$ cat src/rtl/lc3b_types.sv
// Shared LC-3b types used by the memory arbiter: the cache line type,
// the arbiter state encoding and the round-robin pick helper.
package lc3b_types;

    typedef logic [127:0] lc3b_line;

    localparam logic [1:0] ARB_IDLE    = 2'd0;
    localparam logic [1:0] ARB_GRANT_I = 2'd1;
    localparam logic [1:0] ARB_GRANT_D = 2'd2;

    typedef enum logic [1:0] {
        IDLE    = ARB_IDLE,
        GRANT_I = ARB_GRANT_I,
        GRANT_D = ARB_GRANT_D
    } lc3b_arb_state;

    // On a tie the side that did not finish last wins; last_d=1 favours I.
    function automatic lc3b_arb_state arb_pick(input logic i_req,
                                               input logic d_req,
                                               input logic last_d);
        lc3b_arb_state pick;
        pick = IDLE;
        if (i_req && d_req) begin
            pick = last_d ? GRANT_I : GRANT_D;
        end else if (i_req) begin
            pick = GRANT_I;
        end else if (d_req) begin
            pick = GRANT_D;
        end
        return pick;
    endfunction

endpackage

$ cat src/rtl/mem_arbiter_ctrl.sv
// Grant FSM for the shared memory port: arbitrates in IDLE, holds a grant
// until completion or abandon, and remembers which side finished last.
module mem_arbiter_ctrl
    import lc3b_types::*;
(
    input  logic          clk,
    input  logic          reset,
    input  logic          i_req,
    input  logic          d_req,
    input  logic          pmem_resp,
    output logic          grant_i,
    output logic          grant_d,
    output lc3b_arb_state state
);

    lc3b_arb_state state_q, state_d;
    logic          last_d_q, last_d_d;

    always_comb begin
        state_d  = state_q;
        last_d_d = last_d_q;
        case (state_q)
            IDLE: begin
                // pmem_resp is deliberately ignored here.
                state_d = arb_pick(i_req, d_req, last_d_q);
            end
            GRANT_I: begin
                if (pmem_resp) begin
                    state_d  = IDLE;
                    last_d_d = 1'b0;
                end else if (!i_req) begin
                    // Abandoned grant: fairness history stays as it was.
                    state_d = IDLE;
                end
            end
            GRANT_D: begin
                if (pmem_resp) begin
                    state_d  = IDLE;
                    last_d_d = 1'b1;
                end else if (!d_req) begin
                    state_d = IDLE;
                end
            end
            default: begin
                state_d = IDLE;
            end
        endcase
    end

    always_ff @(posedge clk or posedge reset) begin
        if (reset) begin
            state_q  <= IDLE;
            last_d_q <= 1'b1;
        end else begin
            state_q  <= state_d;
            last_d_q <= last_d_d;
        end
    end

    assign grant_i = (state_q == GRANT_I);
    assign grant_d = (state_q == GRANT_D);
    assign state   = state_q;

endmodule

$ cat src/rtl/mem_arbiter.sv
// Shares one physical-memory port between the I-cache and D-cache miss paths.
// Strobes depend only on registered grant state, never on pmem_resp.
module mem_arbiter
    import lc3b_types::*;
#(
    parameter int ADDR_WIDTH = 16,
    parameter int LINE_WIDTH = 128
) (
    input  logic                  clk,
    input  logic                  reset,
    input  logic                  i_read,
    input  logic [ADDR_WIDTH-1:0] i_address,
    output logic                  i_resp,
    output logic [LINE_WIDTH-1:0] i_rdata,
    input  logic                  d_read,
    input  logic                  d_write,
    input  logic [ADDR_WIDTH-1:0] d_address,
    input  logic [LINE_WIDTH-1:0] d_wdata,
    output logic                  d_resp,
    output logic [LINE_WIDTH-1:0] d_rdata,
    output logic                  pmem_read,
    output logic                  pmem_write,
    output logic [ADDR_WIDTH-1:0] pmem_address,
    output logic [LINE_WIDTH-1:0] pmem_wdata,
    input  logic [LINE_WIDTH-1:0] pmem_rdata,
    input  logic                  pmem_resp
);

    logic          grant_i;
    logic          grant_d;
    lc3b_arb_state arb_state;

    mem_arbiter_ctrl u_ctrl (
        .clk       (clk),
        .reset     (reset),
        .i_req     (i_read),
        .d_req     (d_read | d_write),
        .pmem_resp (pmem_resp),
        .grant_i   (grant_i),
        .grant_d   (grant_d),
        .state     (arb_state)
    );

    always_comb begin
        pmem_read    = 1'b0;
        pmem_write   = 1'b0;
        pmem_address = '0;
        pmem_wdata   = '0;
        case (arb_state)
            GRANT_I: begin
                pmem_read    = i_read;
                pmem_address = i_address;
            end
            GRANT_D: begin
                // A simultaneous read+write is illegal; the write wins.
                pmem_read    = d_read & ~d_write;
                pmem_write   = d_write;
                pmem_address = d_address;
                pmem_wdata   = d_wdata;
            end
            default: begin
            end
        endcase
    end

    assign i_resp  = grant_i & pmem_resp;
    assign d_resp  = grant_d & pmem_resp;
    assign i_rdata = pmem_rdata;
    assign d_rdata = pmem_rdata;

endmodule

$ cat config.mk
export PLATFORM = ihp-sg13g2
export DESIGN_NAME = mem_arbiter
export DESIGN_NICKNAME = d
export VERILOG_FILES = /design/src/rtl/lc3b_types.sv /design/src/rtl/mem_arbiter_ctrl.sv /design/src/rtl/mem_arbiter.sv
export SDC_FILE = /design/constraint.sdc
export NUM_CORES = 1
export LEC_CHECK = 0
export BUFFER_PORTS_ARGS = -buffer_cell sg13g2_buf_4
export CAP_MARGIN = 10
export CORE_AREA = 20 20 218 221
export CTS_CLUSTER_DIAMETER = 50
export CTS_CLUSTER_SIZE = 5
export DETAILED_ROUTE_END_ITERATION = 12
export DIE_AREA = 0 0 238 241
export GPL_ROUTABILITY_DRIVEN = 0
export PLACE_DENSITY = 0.45
export SLEW_MARGIN = 20
export SYNTH_ARGS = -nofsm -noshare
export SYNTH_HDL_FRONTEND = slang
export SYNTH_SLANG_ARGS = --single-unit
$ cat constraint.sdc
create_clock -name clk -period 2.8 [get_ports clk]
set_clock_uncertainty 0.05 [all_clocks]
set_input_delay 0.84 -clock clk [delete_from_list [all_inputs] [get_ports clk]]
set_output_delay 0.84 -clock clk [all_outputs]
set_load 0.02 [all_outputs]
==> results of run 1 <==
sequential cells by signal, indices dropped and copies added, names as in the netlist:
name             flops
u_ctrl.last_d_q      1
u_ctrl.state         2
worst max-delay path, delay by kind of cell (launching register included):
family,cells,cell delay (ns)
buf+inv,4,0.62
flops,1,0.22
simple gates,2,0.33
path summary, 6_finish.rpt:
check	endpoint	slack, ns
worst max-delay path	pmem_wdata[60]	0.62
worst min-delay path	u_ctrl.last_d_q$_DFFE_PP1P_	0.27
worst max register to register	u_ctrl.state[1]$_DFFE_PP0P_	2.11
worst min register to register	u_ctrl.last_d_q$_DFFE_PP1P_	0.27
max in group asynchronous	u_ctrl.last_d_q$_DFFE_PP1P_	1.76
min in group asynchronous	u_ctrl.state[1]$_DFFE_PP0P_	0.92
per-layer routing:
layer,part of all wire [%],global-route usage [%]
Metal5,0,0
Metal3,46,8.52
Metal2,52,11.4
Metal4,1.8,0.474
cells by family (layout without fill, tap and decap cells):
logic type / after synthesis / after routing / share of synthesized area (%)
and+or+nand+nor: 140 / 140 / 32.1
buffers and inverters: 292 / 367 / 58.6
DFF: 3 / 3 / 3.69
AOI/OAI and AO/OA: 21 / 21 / 5.63
through the flow:
stage	hold WS [ns]	instance area, um^2	total power [mW]
after floorplan	0.237	3980	1.04
after global placement	0.265	6520	1.56
after detailed placement	0.266	6520	1.55
after CTS	0.272	6600	1.65
after global routing	0.301	6600	1.74
final	0.268	6600	1.62
where the power goes:
part	internal [mW]	switching [mW]	total, mW
Sequential	0.0792	0.0130	0.0922
Clock	0.0793	0.0185	0.0997
Combinational	0.729	0.698	1.43
Total	0.887	0.730	1.62
synthesized netlist by cell type:
| cell type | number | area share (%) |
|---|---|---|
| and2_1 | 130 | 30 |
| o21ai_1 | 2 | 0.46 |
| and3_1 | 1 | 0.32 |
| buf_1 | 256 | 47 |
| buf_2 | 2 | 0.46 |
| a21oi_1 | 2 | 0.46 |
| a22oi_1 | 16 | 4.4 |
| nand2b_1 | 1 | 0.23 |
| nor3_1 | 1 | 0.23 |
| nor2_1 | 3 | 0.55 |
| inv_1 | 19 | 2.6 |
| buf_8 | 15 | 8.9 |
| dfrbpq_1 | 3 | 3.7 |
| nand2_1 | 1 | 0.18 |
| nor2b_2 | 2 | 0.64 |
| a221oi_1 | 1 | 0.36 |
| nand3b_1 | 1 | 0.32 |
layout make-up:
cell class | count | area [um^2] | share of cell area (%)
Timing Repair Buffer | 344 | 4770 | 72.3
Clock buffer | 3 | 70.8 | 1.07
Sequential cell | 3 | 147 | 2.23
Inverter | 19 | 103 | 1.57
Clock inverter | 1 | 5.44 | 0.0825
Multi-Input combinational cell | 161 | 1500 | 22.8
==> flow_metrics.py, run 1 <==
metrics = {
    "outcome": {
        "outcome": "completed",
    },
    "synthesis": {
        "synth_cells": 456,
        "synthDistinctLibCells": 17,
        "yosys_warnings": 1,
        "syn_area_per_cell_um2": 8.73,
        "synth.net_count": 750,
        "ys_ff_latch": 3,
        "synth_area_um2": 3980,
        "synth_seq_area_share_pct": 3.69,
    },
    "power_and_ir_drop": {
        "ir_drop_mv": 3.01,
        "leakagePower_nw": 2080,
        "power_density_nw_per_um2": 245,
    },
    "final_layout": {
        "syn_to_final_growth_pct": 65.7,
        "mostFrequentLayoutCells": "313 x buf_4, 130 x and2_1, 29 x buf_1",
        "postLayoutCoreUtil_pct": 17.0,
        "nets": 826,
        "fill_cells": 2892,
        "final_common_cell": "buf_4",
        "diodes": 0,
        "fin_cells": 531,
        "drive_above_1_share_pct": 60.3,
    },
    "route": {
        "viasPerCell": 5.04,
        "wl_metal4_um": 423,
        "drt_iter0_drc": 108,
        "ant_nets": 0,
        "wl_metal3_um": 10600,
        "wire_per_inst_um": 43.7,
        "dr.pass1.iters": 4,
        "totalWireLength_um": 23200,
        "vias": 2678,
        "drc": 0,
        "drt-metal2-wl_um": 12100,
    },
    "critical_path": {
        "rr_startpoint": "u_ctrl.state[1]$_DFFE_PP0P_",
        "cp-end-kind": "output port",
        "required_ns": 1.91,
        "crit_fanout": 8,
        "slowest_delay_ns": 0.22,
        "crit_chain": "nor2b_2 -> buf_2 -> buf_1 -> buf_1 -> and2_1 -> buf_4",
        "arrival_ns": 1.29,
        "worstSetupStartpointType": "flop",
        "crit_type": "reg -> out",
        "slowest_stage": "dfrbpq_1",
        "startpoint": "u_ctrl.state[1]$_DFFE_PP0P_",
        "r2r_cells": 3,
        "crit_top_cell": "buf_1",
    },
    "floorplan": {
        "row_count": 52,
        "io_pins": 698,
        "coreArea_um2": 38900,
        "tap_cells": 0,
        "initial_core_util_pct": 10.2,
        "die_w_um": 238,
        "die_y_um": 241,
        "die_area_um2": 57400,
    },
    "worst_hold_path": {
        "min_from": "u_ctrl.last_d_q$_DFFE_PP1P_",
        "worstHoldPathType": "reg -> reg",
        "hold_path_depth": 2,
    },
    "clock_network": {
        "postCtsHoldBufs": 0,
        "clock_latency_ns": 0.12,
        "cts_buffers": 3,
        "cts_tree": "done",
        "cts_root_buf": "buf_8",
        "clk_path_buf_depth": 2,
        "cts_setup_buffers": 0,
        "clkTransAtPathRegs_ns": 0.02,
        "h-tree-depth": 1,
        "cts.sinks": 3,
        "post_cts_resized": 0,
    },
    "placed_design": {
        "dp_slack_ns": 0.655,
        "dp_cells": 527,
        "dpl.hpwl_um": 21700,
        "io_buffers": 313,
    },
    "timing": {
        "max_freq_mhz": 459,
        "setup_viol": 0,
        "worst_slack_ns": 0.620,
        "rsz0062_at_grt": "no",
        "fin_setup_tns_ns": 0,
        "min_period_over_period_pct": 77.9,
        "drv_fanout": 0,
        "finalHoldViolCount": 0,
        "slew_headroom_pct": 92.9,
        "worstMarginPinSlew_ns": 0.179,
        "drv_slew": 0,
        "min_period_ns": 2.18,
    },
    "global_route": {
        "antenna_found_initial": 0,
        "grt_max_degree": 9,
        "grt_use_total_pct": 5.02,
        "overflow": 0,
        "grt_pass1_wl_um": 30200,
        "grt_pass1_vias": 2896,
    },
    "run": {
        "maxCapViolations": 0,
    },
}
Power figures use the tool's default switching activity.
==> run 2, diff against run 1 <==
--- a/config.mk
+++ b/config.mk
@@ -13,7 +13,7 @@
 export DETAILED_ROUTE_END_ITERATION = 12
 export DIE_AREA = 0 0 238 241
 export GPL_ROUTABILITY_DRIVEN = 0
-export PLACE_DENSITY = 0.45
+export PLACE_DENSITY = 0.47
 export SLEW_MARGIN = 20
 export SYNTH_ARGS = -nofsm -noshare
 export SYNTH_HDL_FRONTEND = slang
==> constraint.sdc (replaced) <==
create_clock -name clk -period 1.9 [get_ports clk]
set_clock_uncertainty 0.05 [all_clocks]
set_input_delay 0.57 -clock clk [delete_from_list [all_inputs] [get_ports clk]]
set_output_delay 0.57 -clock clk [all_outputs]
set_load 0.02 [all_outputs]
==> flow_metrics.py, run 2 (synthesis results as in run 1) <==
metrics = {
    "final_layout": {
        "drive_above_1_share_pct": 61.4,
        "nets": 828,
        "syn_to_final_growth_pct": 66.8,
        "final_common_cell": "buf_4",
        "postLayoutCoreUtil_pct": 17.1,
        "fill_cells": 2870,
        "mostFrequentLayoutCells": "313 x buf_4, 130 x and2_1, 24 x buf_1",
        "diodes": 0,
        "fin_area_um2": 6640,
        "largest_reg_flops": 2,
        "fin_cells": 533,
    },
    "clock_network": {
        "cts_setup_buffers": 0,
        "clkTransAtPathRegs_ns": 0.02,
        "clock_latency_ns": 0.12,
        "cts_tree": "done",
        "post_cts_resized": 0,
        "clk_path_buf_depth": 2,
        "postCtsHoldBufs": 0,
        "cts_root_buf": "buf_8",
        "h-tree-depth": 1,
        "cts.sinks": 3,
        "cts_buffers": 3,
    },
    "critical_path": {
        "crit_type": "reg -> out",
        "slowest_delay_ns": 0.21,
        "path_buf_inv": 4,
        "r2r_end": "u_ctrl.state[1]$_DFFE_PP0P_",
        "required_ns": 1.28,
        "r2r_cells": 3,
        "crit_chain": "nor2b_2 -> buf_8 -> buf_2 -> buf_1 -> and2_1 -> buf_4",
        "cp-end-kind": "output port",
        "worstSetupStartpointType": "flop",
        "r2r_slack_ns": 1.22,
        "slowest_stage": "dfrbpq_1",
        "rr_startpoint": "u_ctrl.state[1]$_DFFE_PP0P_",
        "cpLargestDelayFamily": "buffers and inverters",
        "arrival_ns": 1.13,
        "crit_fanout": 8,
    },
    "placed_design": {
        "dp_cells": 529,
        "dp_slack_ns": 0.213,
        "io_buffers": 313,
        "dpl_cell_area_um2": 6560,
        "dpl.hpwl_um": 21400,
    },
    "timing": {
        "drv_slew": 0,
        "fin_hold_ws_ns": 0.263,
        "drv_fanout": 0,
        "rsz0062_at_grt": "no",
        "min_period_over_period_pct": 92.0,
        "fin_setup_tns_ns": 0,
        "worstMarginPinSlew_ns": 0.218,
        "finalHoldViolCount": 0,
        "max_freq_mhz": 572,
        "min_period_ns": 1.75,
        "setup_viol": 0,
        "slew_headroom_pct": 91.3,
        "worst_slack_ns": 0.152,
    },
    "global_route": {
        "grt_pass1_wl_um": 29900,
        "grt_max_degree": 9,
        "overflow": 0,
        "grt_use_total_pct": 4.97,
        "grt_pass1_vias": 2912,
        "antenna_found_initial": 0,
    },
    "route": {
        "wire_per_inst_um": 42.9,
        "drt_iter0_drc": 72,
        "viasPerCell": 5.08,
        "drc": 0,
        "vias": 2705,
        "totalWireLength_um": 22900,
        "ant_nets": 0,
        "dr.pass1.iters": 4,
    },
    "outcome": {
        "outcome": "completed",
    },
    "floorplan": {
        "io_pins": 698,
        "die_y_um": 241,
        "coreArea_um2": 38900,
        "die_area_um2": 57400,
        "row_count": 52,
        "die_w_um": 238,
        "initial_core_util_pct": 10.2,
        "tap_cells": 0,
    },
    "power_and_ir_drop": {
        "power_density_nw_per_um2": 364,
        "finalPower_mw": 2.41,
        "leakagePower_nw": 2080,
        "ir_drop_mv": 3.82,
    },
    "worst_hold_path": {
        "worstHoldPathType": "reg -> reg",
        "min_from": "u_ctrl.last_d_q$_DFFE_PP1P_",
        "hold_path_depth": 1,
        "hold_path_end": "u_ctrl.state[0]$_DFFE_PP0P_",
    },
    "run": {
        "maxCapViolations": 0,
    },
}
-- run 2: cell count changes in the layout (fill, tap and decap cells not counted) --
cell and change:
buf_2 +6, buf_1 -5, buf_8 +1
-- run 2: where the power goes --
| group | switching [mW] | internal, mW | total, mW |
|---|---|---|---|
| combinational | 1.03 | 1.10 | 2.13 |
| clock | 0.0298 | 0.117 | 0.149 |
| sequential | 0.0175 | 0.117 | 0.134 |
| total | 1.08 | 1.34 | 2.41 |
-- run 2: worst max path at each step --
stage                                      startpoint               to  cells after the start
final                     u_ctrl.state[1]$_DFFE_PP0P_   pmem_wdata[44]                      6
after global routing      u_ctrl.state[1]$_DFFE_PP0P_  pmem_wdata[120]                      5
after CTS                 u_ctrl.state[1]$_DFFE_PP0P_   pmem_wdata[20]                      5
after detailed placement  u_ctrl.state[1]$_DFFE_PP0P_   pmem_wdata[24]                      5
after global placement    u_ctrl.state[1]$_DFFE_PP0P_   pmem_wdata[21]                      5
after floorplan                                i_read        pmem_read                      2
-- run 2: cell type report --
class,count,area (um^2),area share [%]
timing repair buffer,346,4810,72.5
multi-input combinational,161,1500,22.6
sequential,3,147,2.21
inverter,19,103,1.56
clock buffer,3,70.8,1.07
clock inverter,1,5.44,0.0819
-- run 2: per-layer routing --
metal	up-vias	part of all wire (%)	routed length, um	track usage, %
Metal5	-	0.022	5	0
Metal4	2	2.0	452	0.405
Metal3	87	48	11100	8.87
Metal2	1340	50	11300	10.8
Metal1	1276	-	-	-
==> run 3, diff against run 2 <==
==> constraint.sdc (replaced) <==
create_clock -name clk -period 1.9 [get_ports clk]
set_clock_uncertainty 0.05 [all_clocks]
set_input_delay 0.19 -clock clk [delete_from_list [all_inputs] [get_ports clk]]
set_output_delay 0.19 -clock clk [all_outputs]
set_load 0.02 [all_outputs]
==> flow_metrics.py, run 3 (synthesis results as in run 1) <==
metrics = {
    "outcome": {
        "outcome": "completed",
    },
    "global_route": {
        "antenna_found_initial": 0,
        "grt_use_total_pct": 4.93,
        "overflow": 0,
        "grt_pass1_wl_um": 29600,
        "grt_pass1_vias": 2834,
        "grt_max_degree": 9,
    },
    "power_and_ir_drop": {
        "leakagePower_nw": 2080,
        "p_comb_share_pct": 88.0,
        "p_clk_share_pct": 6.3,
        "p_sw_mw": 1.07,
        "p_sw_share_pct": 44.9,
        "ir_drop_mv": 4.57,
        "intPower_mw": 1.31,
        "power_density_nw_per_um2": 361,
        "seq_power_share_pct": 5.7,
    },
    "floorplan": {
        "initial_core_util_pct": 10.2,
        "io_pins": 698,
        "die_w_um": 238,
        "row_count": 52,
        "coreArea_um2": 38900,
        "die_area_um2": 57400,
        "die_y_um": 241,
        "tap_cells": 0,
    },
    "final_layout": {
        "diodes": 0,
        "final_common_cell": "buf_4",
        "drive_above_1_share_pct": 60.7,
        "mostFrequentLayoutCells": "314 x buf_4, 130 x and2_1, 26 x buf_1",
        "largest_reg_flops": 2,
        "nets": 824,
        "syn_to_final_growth_pct": 65.6,
        "fill_cells": 2870,
        "postLayoutCoreUtil_pct": 17.0,
    },
    "worst_hold_path": {
        "worstHoldPathType": "in -> reg",
        "hold_path_depth": 2,
    },
    "timing": {
        "drv_slew": 0,
        "fin_setup_tns_ns": 0,
        "min_period_over_period_pct": 77.9,
        "rsz0062_at_grt": "no",
        "setup_viol": 0,
        "worst_slack_ns": 0.420,
        "max_freq_mhz": 676,
        "drv_fanout": 0,
        "min_period_ns": 1.48,
        "slew_headroom_pct": 92.9,
        "worstMarginPinSlew_ns": 0.178,
        "finalHoldViolCount": 0,
    },
    "critical_path": {
        "cpLargestDelayFamily": "buffers and inverters",
        "crit_top_cell": "buf_1",
        "slowest_stage": "dfrbpq_1",
        "crit_fanout": 8,
        "slowest_delay_ns": 0.22,
        "crit_chain": "nor2b_2 -> buf_1 -> buf_2 -> buf_1 -> and2_1 -> buf_4",
        "worstSetupStartpointType": "flop",
        "crit_type": "reg -> out",
        "cp-end-kind": "output port",
        "worstSetupPathDepth": 6,
        "r2r_cells": 3,
        "arrival_ns": 1.24,
        "required_ns": 1.66,
        "path_buf_inv": 4,
    },
    "clock_network": {
        "cts_buffers": 3,
        "h-tree-depth": 1,
        "clock_latency_ns": 0.12,
        "cts_root_buf": "buf_8",
        "postCtsHoldBufs": 0,
        "cts_tree": "done",
        "cts.sinks": 3,
        "clk_path_buf_depth": 2,
        "cts_setup_buffers": 0,
        "clkTransAtPathRegs_ns": 0.02,
        "post_cts_resized": 0,
    },
    "route": {
        "viasPerCell": 5.02,
        "ant_nets": 0,
        "totalWireLength_um": 22700,
        "wl_metal3_um": 11000,
        "vias": 2657,
        "drt_iter0_drc": 101,
        "drc": 0,
        "wl_metal4_um": 443,
        "dr.pass1.iters": 4,
        "drt-metal2-wl_um": 11300,
        "wire_per_inst_um": 42.9,
    },
    "run": {
        "maxCapViolations": 0,
    },
    "placed_design": {
        "io_buffers": 313,
        "dpl.hpwl_um": 21300,
        "dp_slack_ns": 0.491,
    },
}
[run 3: metrics by stage]
step                      cells  hold WS [ns]  area (um^2)  power, mW
after floorplan             456         0.226         3980       1.54
after CTS                   529         0.210         6590       2.42
after global routing        529         0.222         6590       2.55
after detailed placement    525         0.259         6520       2.27
after global placement      525         0.261         6520       2.29
final                       529         0.211         6590       2.38
[run 3: cell type report]
class	count	area, um^2	share of cell area, %
timing repair buffer	342	4760	72.3
inverter	19	103	1.57
sequential	3	147	2.23
clock inverter	1	5.44	0.0826
clock buffer	3	70.8	1.07
multi-input combinational	161	1500	22.8
[run 3: final timing paths]
kind	from	end	slack (ns)
worst max-delay path	u_ctrl.state[1]$_DFFE_PP0P_	pmem_wdata[87]	0.42
worst min-delay path	pmem_resp	u_ctrl.state[0]$_DFFE_PP0P_	0.21
worst max register to register	u_ctrl.state[1]$_DFFE_PP0P_	u_ctrl.state[1]$_DFFE_PP0P_	1.21
worst min register to register	u_ctrl.last_d_q$_DFFE_PP1P_	u_ctrl.last_d_q$_DFFE_PP1P_	0.26
max in group asynchronous	reset	u_ctrl.last_d_q$_DFFE_PP1P_	1.51
min in group asynchronous	reset	u_ctrl.state[0]$_DFFE_PP0P_	0.27
[run 3: power by group through the flow]
stage / registers, mW / logic [mW] / clock network (mW)
final: 0.135 / 2.09 / 0.150
after global routing: 0.136 / 2.25 / 0.157
after CTS: 0.134 / 2.14 / 0.150
after detailed placement: 0.134 / 2.13 / 0
after global placement: 0.134 / 2.15 / 0
after floorplan: 0.131 / 1.41 / 0
[run 3: per-layer routing]
metal,track usage [%],part of all wire [%],up-vias
Metal4,0.405,2.0,0
Metal3,8.72,48,90
Metal2,10.8,50,1297
Metal1,-,-,1270
Metal5,0,0,-
